$ cat config.mk
export PLATFORM = asap7
export DESIGN_NAME = serial_frame_receiver
export DESIGN_NICKNAME = d
export VERILOG_FILES = /design/src/rtl/serial_frame_receiver.sv
export SDC_FILE = /design/constraint.sdc
export NUM_CORES = 1
export LEC_CHECK = 0
export BUFFER_PORTS_ARGS = -buffer_cell BUFx2_ASAP7_75t_R
export CORE_MARGIN = 0.75
export CORE_UTILIZATION = 59
export CORNER = BC
export CTS_BUF_LIST = BUFx16f_ASAP7_75t_R
export DETAILED_ROUTE_END_ITERATION = 7
export HOLD_SLACK_MARGIN = 3.0
export PLACE_DENSITY = 0.8
export SYNTH_ARGS = -nofsm -noshare
export SYNTH_HDL_FRONTEND = slang
export SYNTH_SLANG_ARGS = --single-unit
export TNS_END_PERCENT = 100
$ cat constraint.sdc
# times in ps, capacitances in fF
create_clock -name C -period 280 [get_ports C]
set_input_delay 28 -clock C [delete_from_list [all_inputs] [get_ports C]]
set_output_delay 28 -clock C [all_outputs]
set_load 3 [all_outputs]
$ cat src/rtl/serial_frame_receiver.sv
// Purpose: UART-style receiver: start 0, 8 data bits LSB first, even parity, stop 1.
// Latency: valid pulses M + 10*CPB + 1 clocks after the start-detect cycle (M = CPB/2).
// Backpressure: none; the serial line cannot be stalled, results hold until the next frame.
module serial_frame_receiver #(
  parameter int CPB = 4
) (
  input  logic       C,
  input  logic       R,
  input  logic       D,
  output logic [7:0] data,
  output logic       valid,
  output logic       parity_err,
  output logic       frame_err,
  output logic       busy
);

  localparam int M = CPB / 2;

  typedef enum logic [2:0] {
    IDLE,
    START,
    DATA,
    PARITY,
    STOP,
    WAIT_HIGH
  } state_t;

  state_t     state;
  state_t     state_nxt;
  logic [7:0] cnt;
  logic [2:0] idx;
  logic [7:0] shreg;
  logic       par_bad;
  logic       stop_bit;
  logic       done;
  logic       sample;

  // Sample strobe: first sample at the start-bit midpoint, then every CPB clocks.
  always_comb begin
    sample = 1'b0;
    if (state == START) begin
      sample = (cnt == 8'(M - 1));
    end else if (state == DATA || state == PARITY || state == STOP) begin
      sample = (cnt == 8'(CPB - 1));
    end
  end

  // State register.
  always_ff @(posedge C) begin
    if (R) begin
      state <= IDLE;
    end else begin
      state <= state_nxt;
    end
  end

  // Next-state logic driven by the sample strobe and the line value.
  always_comb begin
    state_nxt = state;
    case (state)
      IDLE: begin
        if (!D) state_nxt = START;
      end
      START: begin
        if (sample) state_nxt = D ? IDLE : DATA;
      end
      DATA: begin
        if (sample && idx == 3'd7) state_nxt = PARITY;
      end
      PARITY: begin
        if (sample) state_nxt = STOP;
      end
      STOP: begin
        if (sample) state_nxt = D ? IDLE : WAIT_HIGH;
      end
      WAIT_HIGH: begin
        if (D) state_nxt = IDLE;
      end
      default: state_nxt = IDLE;
    endcase
  end

  // Bit-period counter: held at zero when idle, restarts at every sample.
  always_ff @(posedge C) begin
    if (R) begin
      cnt <= 8'd0;
    end else if (state == IDLE || state == WAIT_HIGH || sample) begin
      cnt <= 8'd0;
    end else begin
      cnt <= cnt + 8'd1;
    end
  end

  // Datapath: shift in data bits, evaluate parity, capture the stop bit.
  // done marks the stop sample so results are published on the following clock.
  always_ff @(posedge C) begin
    if (R) begin
      idx      <= 3'd0;
      shreg    <= 8'd0;
      par_bad  <= 1'b0;
      stop_bit <= 1'b0;
      done     <= 1'b0;
    end else begin
      done <= 1'b0;
      if (sample) begin
        case (state)
          DATA: begin
            shreg <= {D, shreg[7:1]};
            idx   <= idx + 3'd1;
          end
          PARITY: begin
            par_bad <= (^shreg) ^ D;
          end
          STOP: begin
            stop_bit <= D;
            done     <= 1'b1;
          end
          default: begin
          end
        endcase
      end
    end
  end

  // Output registers: loaded only on frame completion, otherwise held.
  always_ff @(posedge C) begin
    if (R) begin
      data       <= 8'd0;
      valid      <= 1'b0;
      parity_err <= 1'b0;
      frame_err  <= 1'b0;
    end else begin
      valid <= done;
      if (done) begin
        data       <= shreg;
        parity_err <= par_bad;
        frame_err  <= ~stop_bit;
      end
    end
  end

  assign busy = (state != IDLE);

endmodule

==> flow_summary_export.csv, run 1 <==
group,metric,value,unit
synth,netlist_area,25.8,um2
pwr,power_density,22300,mW/mm2
floorplanning,die_area,65.8,um2
detailed_routing,wl_per_cell,1.46,um
sta,final_hold_viol_count,0,
detailed_routing,drt_iter0_markers,35,
floorplanning,io_pins,15,
synth,ys_types,31,
finish,nets,206,
detailed_routing,vias,1578,
sta,fin_worst_skew,2.45,ps
floorplanning,rows,24,
synth,ys_ff_latch,36,
setup_path,crit_slowest_cell,"DFFHQNx1",
global_routing,grt_pass1_vias,1454,
finish,finalInstanceArea,28.7,um2
detailed_routing,drc,0,
pwr,pwr-share-comb,23.6,%
synth,avgSynthCellArea,0.134,um2
job,cap_violations,0,
setup_path,slowest_delay,62,ps
synth,yosysMostFrequentCell,"DFFHQNx1",
pwr,switchingPower,0.181,mW
sta,fin_crit_sh,87.5,%
detailed_routing,drt-pass1-iter-count,3,
clock_tree,postCtsSetupRepairBufs,0,
finish,layout-drive-gt1-share,35.0,%
sta,final_max_slew_viol_count,0,
pwr,leakage,18.4,nW
pwr,power_frac_clock,38.3,%
finish,fin_cells,251,
outcome,status,"finished, final reports clean",
global_routing,grt_max_degree,25,
placement,dp.cells,244,
setup_path,worst_ep_required_time,301,ps
global_routing,grt_pass1_wl,613,um
sta,setup_tns,0,ps
clock_tree,cts_made_buffers,5,
pwr,vdd_drop_max,6.11,mV
floorplanning,core_area,42.7,um2
setup_path,arrival,266,ps
clock_tree,htree_num_levels,2,
floorplanning,start_util,60.4,%
synth,yosysSeqAreaShare,40.7,%
synth,synth.area.top_cells,"DFFHQNx1 (41%), OA211x2 (9.5%), NAND2x1 (8.8%), XNOR2x2 (6.2%), INVx1 (4.6%)",
clock_tree,root_buffer,"BUFx16f",
sta,min_period,245,ps
placement,gp_congestion,0.510,
synth,synth-async-reset-ratio,0,%
synth,synth.top_cells.by_count,"DFFHQNx1 (36), INVx1 (27), NAND2x1 (26)",
setup_path,crit_top_cell,"OR3x1",
synth,ys.flop_type,"DFFHQNx1",
synth,yosysTopAreaCell,"DFFHQNx1",
clock_tree,clk_latency,31,ps
synth,syn-num-nets,195,
clock_tree,clockBufferDepth,2,
detailed_routing,viasPerCell,6.29,
placement,pre_cts_slack,33.4,ps
min_path,hold_class,"input port to flip-flop",
pwr,seq_power_share,38.2,%
finish,syn2layout_area_growth,11.2,%
setup_path,worstSetupEndpointType,"flip-flop",
clock_tree,clkTransAtPathRegs,8,ps
clock_tree,ctsResizeCount,0,
global_routing,grt_use_total,7.32,%
setup_path,start_kind,"flip-flop",
detailed_routing,wirelength,366,um
synth,ys_warn_count,1,
sta,timing.fmax,4080,MHz
finish,fill_cells,203,
finish,antennaDiodeCount,0,
synth,yosys.area.top_type_share,40.7,%
placement,dp_hpwl,266,um
placement,placedInstanceArea,26.9,um2
pwr,p_int,0.458,mW
clock_tree,cts_sinks,36,
setup_path,crit_fanout,17,
floorplanning,die_x,8.11,um
synth,syn_inst,192,
clock_tree,cts_tree,"done",
sta,setup_ws,35.0,ps
setup_path,r2r_cells,6,
setup_path,crit_path_cell_trace,"INVx1 > OR3x1 > OA211x2 > OR3x1 > NAND2x1 > AND3x2",
sta,worst_pin_slew,123,ps
placement,portBuffers,14,
clock_tree,cts-hold-fix-buffers,0,
pwr,sw_frac_of_total,28.3,%
finish,utilization,67.1,%
sta,rsz0062_at_grt,"false",
sta,slew_headroom,61.5,%
global_routing,overflow,0,
sta,setup_viol,0,
setup_path,worstSetupPathType,"flip-flop to flip-flop",
floorplanning,die_h,8.11,um
min_path,hold_depth,2,
detailed_routing,ant_nets,0,
cell usage in the layout (no fill, tap or decap), drive strengths merged:
cell type	n
AO32	1
AO221	1
NAND3	1
OA211	21
AOI21	1
DFFHQN	36
OR2	5
AOI221	2
AO21	3
OR4	1
INV	30
NOR2	5
OR5	2
NAND2	26
BUF	21
XOR2	2
OA21	1
NOR3	1
AND2	4
OR3	12
XNOR2	10
AOI211	1
AND4	2
OAI21	5
AND3	9
layout make-up:
class                           count  area [um2]  area share, %
Timing Repair Buffer               16        1.20           4.17
Multi-Input combinational cell    116        12.6           43.8
Tap cell                           48        1.40           4.88
Clock inverter                      2       0.117          0.407
Clock buffer                        5        1.60           5.60
Inverter                           28        1.28           4.48
Sequential cell                    36        10.5           36.6
cells by family (layout without fill, tap and decap cells):
| logic type | after synthesis | count (layout) | synth area share [%] |
|---|---|---|---|
| xor+xnor | 12 | 12 | 7.47 |
| flops | 36 | 36 | 40.7 |
| buf+inv | 40 | 51 | 10.5 |
| simple gates | 68 | 68 | 24.4 |
| compound gates | 36 | 36 | 16.9 |
final timing paths:
check / from / endpoint / slack (ps)
max: state[0] / idx[0] / 35
min reg2reg: par_bad / par_bad / 44
min: R / par_bad / 13
max reg2reg: state[0] / idx[0] / 35
worst max-delay path, delay by kind of cell, from the launching register on:
kind / cells / cell delay, ps
AO/OA/AOI/OAI: 1 / 28
buffers and inverters: 1 / 18
flip-flops: 1 / 62
AND/OR/NAND/NOR: 4 / 125
sequential cells by signal, indices dropped and copies added (netlist names), 3 cells and up:
signal	count
shreg	8
idx	3
data	8
cnt	8
state	3
through the flow:
stage                     total power, mW  hold WS [ps]
after global placement              0.395          43.0
after detailed placement            0.399          43.8
after floorplan                     0.393          39.1
final                               0.640          13.3
after global routing                0.655          12.5
after CTS                           0.641          13.1
per-layer routing:
layer / routed length (um) / GRT usage [%] / vias up
M7: 0 / 0 / -
M6: 0 / 0 / 0
M5: 9 / 2.57 / 0
M4: 25 / 3.00 / 12
M3: 193 / 15.6 / 66
M2: 138 / 14.4 / 843
M1: - / - / 657
power groups by stage:
stage          clock, mW  sequential [mW]  combinational [mW]
2_1_floorplan          0            0.237               0.157
6_report           0.245            0.244               0.151
5_1_grt            0.252            0.245               0.158
4_1_cts            0.246            0.244               0.151
3_5_place_dp           0            0.249               0.150
3_3_place_gp           0            0.248               0.147
Power figures use the tool's default switching activity.
==> run 2, diff against run 1 <==
CORE_MARGIN = 2   (was 0.75)
==> run 2 against run 1 <==
  * Count of clock-buffer cells in the layout grew 1
  * Sequential power barely moved
  * Die area increased by 71%
  * Maximum frequency down 1.3%
  * Register-to-register slack lost 3 ps
  * Combinational power barely moved
  * Cell count fell by 0.40%
  * Worst setup slack got worse by 3.1 ps
  * Global-route usage is 3.1 points lower
  * Sequential cell count stayed put
  * Hold slack got worse by 2.3 ps
==> flow_summary_export.csv, run 2 (synthesis results as in run 1) <==
group,metric,value,unit
outcome,status,"finished, final reports clean",
finish,layout_commonest_cell,"DFFHQNx1",
sta,setup_ws,31.9,ps
finish,syn2layout_area_growth,12.3,%
finish,multi_input_area,12.6,um2
global_routing,grt_use_total,4.27,%
sta,fin_worst_skew,2.74,ps
setup_path,worstSetupEndpointType,"flip-flop",
clock_tree,cts_tree,"done",
detailed_routing,viasPerCell,6.22,
sta,final_max_slew_viol_count,0,
global_routing,grt_pass1_wl,639,um
global_routing,grt_max_degree,25,
detailed_routing,wirelength,376,um
clock_tree,htree_num_levels,2,
floorplanning,die_x,10.6,um
finish,fill_cells,189,
setup_path,worst_ep_required_time,301,ps
finish,seq_area,10.5,um2
sta,rsz0062_at_grt,"false",
finish,antennaDiodeCount,0,
floorplanning,core_area,40.6,um2
detailed_routing,dr_wl_m3,194,um
clock_tree,ctsResizeCount,0,
floorplanning,rows,23,
detailed_routing,drt_iter0_markers,23,
floorplanning,die_area,113,um2
pwr,leakage,18.7,nW
detailed_routing,drt-pass1-iter-count,3,
placement,dp_hpwl,286,um
sta,setup_viol,0,
sta,setup_tns,0,ps
finish,top_regs,"cnt: 8 flops, data: 8 flops, shreg: 8 flops",
sta,timing.fmax,4030,MHz
clock_tree,cts-hold-fix-buffers,0,
global_routing,overflow,0,
clock_tree,root_buffer,"BUFx16f",
global_routing,grt_pass1_vias,1484,
pwr,power_density,23400,mW/mm2
clock_tree,clockBufferDepth,2,
setup_path,crit_fanout,17,
detailed_routing,ant_nets,0,
placement,pre_cts_slack,34.1,ps
floorplanning,io_pins,15,
clock_tree,postCtsSetupRepairBufs,0,
detailed_routing,m4_length,22,um
pwr,vdd_drop_max,7.72,mV
floorplanning,die_h,10.6,um
sta,min_period,248,ps
clock_tree,cts_sinks,36,
detailed_routing,vias,1554,
sta,fin_crit_sh,88.6,%
finish,layout-drive-gt1-share,35.3,%
placement,placedInstanceArea,26.9,um2
min_path,hold_class,"input port to flip-flop",
placement,portBuffers,14,
setup_path,start_kind,"flip-flop",
sta,final_hold_viol_count,0,
setup_path,cp-startpoint,"state[0]",
detailed_routing,wl_m2,150,um
sta,worst_pin_slew,128,ps
setup_path,worstSetupPathType,"flip-flop to flip-flop",
detailed_routing,drc,0,
placement,gp_congestion,0.528,
floorplanning,start_util,63.5,%
setup_path,arrival,269,ps
finish,finalInstanceArea,28.9,um2
pwr,p_total,0.678,mW
sta,slew_headroom,60.1,%
finish,final_cell_mix,"DFFHQNx1 (36), INVx1 (27), NAND2x1 (26)",
finish,nets,206,
clock_tree,clk_latency,32,ps
setup_path,r2r_start,"state[0]",
min_path,hp-start,"R",
job,cap_violations,0,
detailed_routing,top_layer,"M5",
clock_tree,cts_made_buffers,5,
clock_tree,clkTransAtPathRegs,9,ps
detailed_routing,wl_per_cell,1.50,um
finish,utilization,71.3,%
## run 2: cell types whose count changed in the layout (fill, tap and decap cells not counted), sizes merged
cell	change
BUF	+1
## run 2: power by group
part	internal, mW	total [mW]	switching, mW
sequential	0.222	0.244	0.0223
combinational	0.0719	0.150	0.0784
clock	0.197	0.284	0.0864
## run 2: cell type report
| class | count | area share (%) |
|---|---|---|
| flip-flops and latches | 36 | 36.3 |
| inverters | 28 | 4.43 |
| clock buffers | 6 | 6.65 |
| multi-input cells | 116 | 43.4 |
| repair buffers | 16 | 4.13 |
| clock inverters | 2 | 0.453 |
| well taps | 46 | 4.63 |
## run 2: critical path, stage by stage, from the launching register on
cell and delay (ps):
DFFHQNx1 62, INVx1 18, OR3x1 26, OA211x2 28, OR3x1 58, NAND2x1 18, OA211x2 22
## run 2: layer usage
metal / GRT usage, % / vias to the layer above
M7: 0 / -
M6: 0 / 0
M5: 1.26 / 0
M4: 1.84 / 17
M3: 8.58 / 51
M2: 9.01 / 828
M1: - / 658
## run 2: worst paths after layout
path	cells past startpoint	to	slack, ps
worst max register to register	6	shreg[5]	32
worst min-delay path	2	par_bad	11
worst min register to register	3	par_bad	45
worst max-delay path	6	shreg[5]	32
## run 2: through the flow
| step | std cells | hold WS, ps |
|---|---|---|
| floorplan | 192 | 39.1 |
| global placement | 242 | 44.3 |
| detailed placement | 242 | 44.8 |
| CTS | 250 | 11.9 |
| global route | 250 | 12.1 |
| finish | 250 | 11.0 |
==> run 3, diff against run 2 <==
==> constraint.sdc (replaced) <==
# times in ps, capacitances in fF
create_clock -name C -period 280 [get_ports C]
set_input_delay 56 -clock C [delete_from_list [all_inputs] [get_ports C]]
set_output_delay 56 -clock C [all_outputs]
set_load 3 [all_outputs]
==> run 3 against run 2 <==
  * Power shrank 5.6%
  * Sequential power is essentially flat
  * Routed wire length grew 3.5%
  * Maximum frequency grew 0.51%
  * Sequential share of layout area grew 0.28 points
  * Via count shrank 0.26%
  * Worst setup slack gained 1.3 ps
  * Cell count grew 0.40%
  * Die area is the same
  * Cell area shrank 0.76%
  * Hold slack gained 31 ps
==> flow_summary_export.csv, run 3 (synthesis results as in run 1) <==
group,metric,value,unit
outcome,status,"finished, final reports clean",
clock_tree,cts-hold-fix-buffers,0,
floorplanning,die_h,10.6,um
finish,utilization,70.8,%
clock_tree,clkTransAtPathRegs,8,ps
clock_tree,cts_made_buffers,5,
setup_path,crit_path_cell_trace,"INVx1 > OR3x1 > OA211x2 > OR3x1 > NAND2x1 > OA211x2",
detailed_routing,dr_wl_m3,205,um
detailed_routing,top_layer,"M5",
sta,slew_headroom,60.7,%
floorplanning,die_x,10.6,um
detailed_routing,drt_iter0_markers,27,
clock_tree,cts_tree,"done",
setup_path,r2r_cells,6,
finish,fill_cells,193,
finish,top_regs,"cnt: 8 flops, data: 8 flops, shreg: 8 flops",
min_path,hold_depth,2,
sta,timing.fmax,4050,MHz
finish,layout-drive-gt1-share,34.6,%
sta,final_hold_viol_count,0,
setup_path,worst_ep_required_time,301,ps
sta,final_max_slew_viol_count,0,
global_routing,grt_use_total,4.59,%
min_path,hp-start,"R",
floorplanning,start_util,63.5,%
sta,whs,42.0,ps
floorplanning,io_pins,15,
finish,layout_commonest_cell,"DFFHQNx1",
setup_path,worstSetupEndpointType,"flip-flop",
finish,final_cell_mix,"DFFHQNx1 (36), INVx1 (29), NAND2x1 (26)",
setup_path,r2r_end,"shreg[5]",
sta,setup_viol,0,
sta,fin_crit_sh,88.2,%
global_routing,grt_max_degree,22,
setup_path,r2r_start,"state[0]",
finish,antennaDiodeCount,0,
job,cap_violations,0,
placement,dp_hpwl,299,um
finish,nets,207,
setup_path,crit_fanout,17,
global_routing,grt_pass1_vias,1527,
clock_tree,htree_num_levels,2,
floorplanning,die_area,113,um2
sta,setup_ws,33.1,ps
setup_path,slowest_delay,61,ps
floorplanning,rows,23,
detailed_routing,ant_nets,0,
detailed_routing,wirelength,389,um
sta,setup_tns,0,ps
clock_tree,ctsResizeCount,0,
global_routing,grt_pass1_wl,668,um
setup_path,start_kind,"flip-flop",
detailed_routing,wl_m2,145,um
placement,pre_cts_slack,33.2,ps
setup_path,arrival,268,ps
pwr,power_density,22300,mW/mm2
detailed_routing,viasPerCell,6.18,
placement,dp.cells,243,
sta,min_period,247,ps
clock_tree,clockBufferDepth,2,
detailed_routing,m4_length,31,um
pwr,vdd_drop_max,7.20,mV
finish,fin_cells,251,
sta,fin_worst_skew,2.56,ps
sta,worst_pin_slew,126,ps
detailed_routing,drt-pass1-iter-count,3,
min_path,holdPathEnd,"par_bad",
global_routing,overflow,0,
finish,syn2layout_area_growth,11.4,%
sta,rsz0062_at_grt,"false",
floorplanning,core_area,40.6,um2
clock_tree,cts_sinks,36,
placement,gp_congestion,0.526,
setup_path,worstSetupPathType,"flip-flop to flip-flop",
placement,portBuffers,14,
clock_tree,root_buffer,"BUFx16f",
min_path,hold_class,"input port to flip-flop",
detailed_routing,drc,0,
detailed_routing,vias,1550,
clock_tree,clk_latency,32,ps
setup_path,r2r_slack,33,ps
setup_path,crit_slowest_cell,"DFFHQNx1",
clock_tree,postCtsSetupRepairBufs,0,
pwr,leakage,18.4,nW
detailed_routing,wl_per_cell,1.55,um
==> run 3: cell types whose count changed in the layout (fill, tap and decap cells not counted), sizes merged <==
cell  delta
INV      +1
==> run 3: how the worst max path moves through the flow <==
stage               startpoint        to  cells after the start
floorplan             state[1]    idx[0]                     10
global route          state[0]  shreg[3]                      6
finish                state[0]  shreg[5]                      6
detailed placement    state[0]  shreg[5]                      6
CTS                   state[0]  shreg[5]                      6
global placement      state[0]    idx[0]                      6
==> run 3: layer usage <==
layer	vias to the layer above	GRT usage, %
M7	-	0
M6	0	0
M5	0	1.44
M4	13	1.76
M3	73	9.35
M2	804	9.68
M1	660	-
==> run 3: critical path: cells and delay by family, from the launching register on <==
kind | cells | cell delay, ps
buffers and inverters | 1 | 17
flip-flops | 1 | 61
AND/OR/NAND/NOR | 3 | 104
AO/OA/AOI/OAI | 2 | 50
==> run 3: power by group <==
part | switching, mW | total [mW] | internal [mW]
logic | 0.0782 | 0.150 | 0.0722
clock network | 0.0804 | 0.245 | 0.165
registers | 0.0221 | 0.244 | 0.222
==> run 3: through the flow <==
stage | instance area [um2] | power (mW)
after global routing | 28.7 | 0.656
after global placement | 27.0 | 0.396
after CTS | 28.7 | 0.642
after detailed placement | 27.0 | 0.399
after floorplan | 25.8 | 0.393
final | 28.7 | 0.640
==> run 3: final cells by class <==
class | instances | area, um2 | area share, %
multi-input cells | 116 | 12.6 | 43.8
flip-flops and latches | 36 | 10.5 | 36.5
clock buffers | 5 | 1.60 | 5.58
well taps | 46 | 1.34 | 4.67
repair buffers | 17 | 1.28 | 4.47
inverters | 28 | 1.28 | 4.47
clock inverters | 3 | 0.146 | 0.508
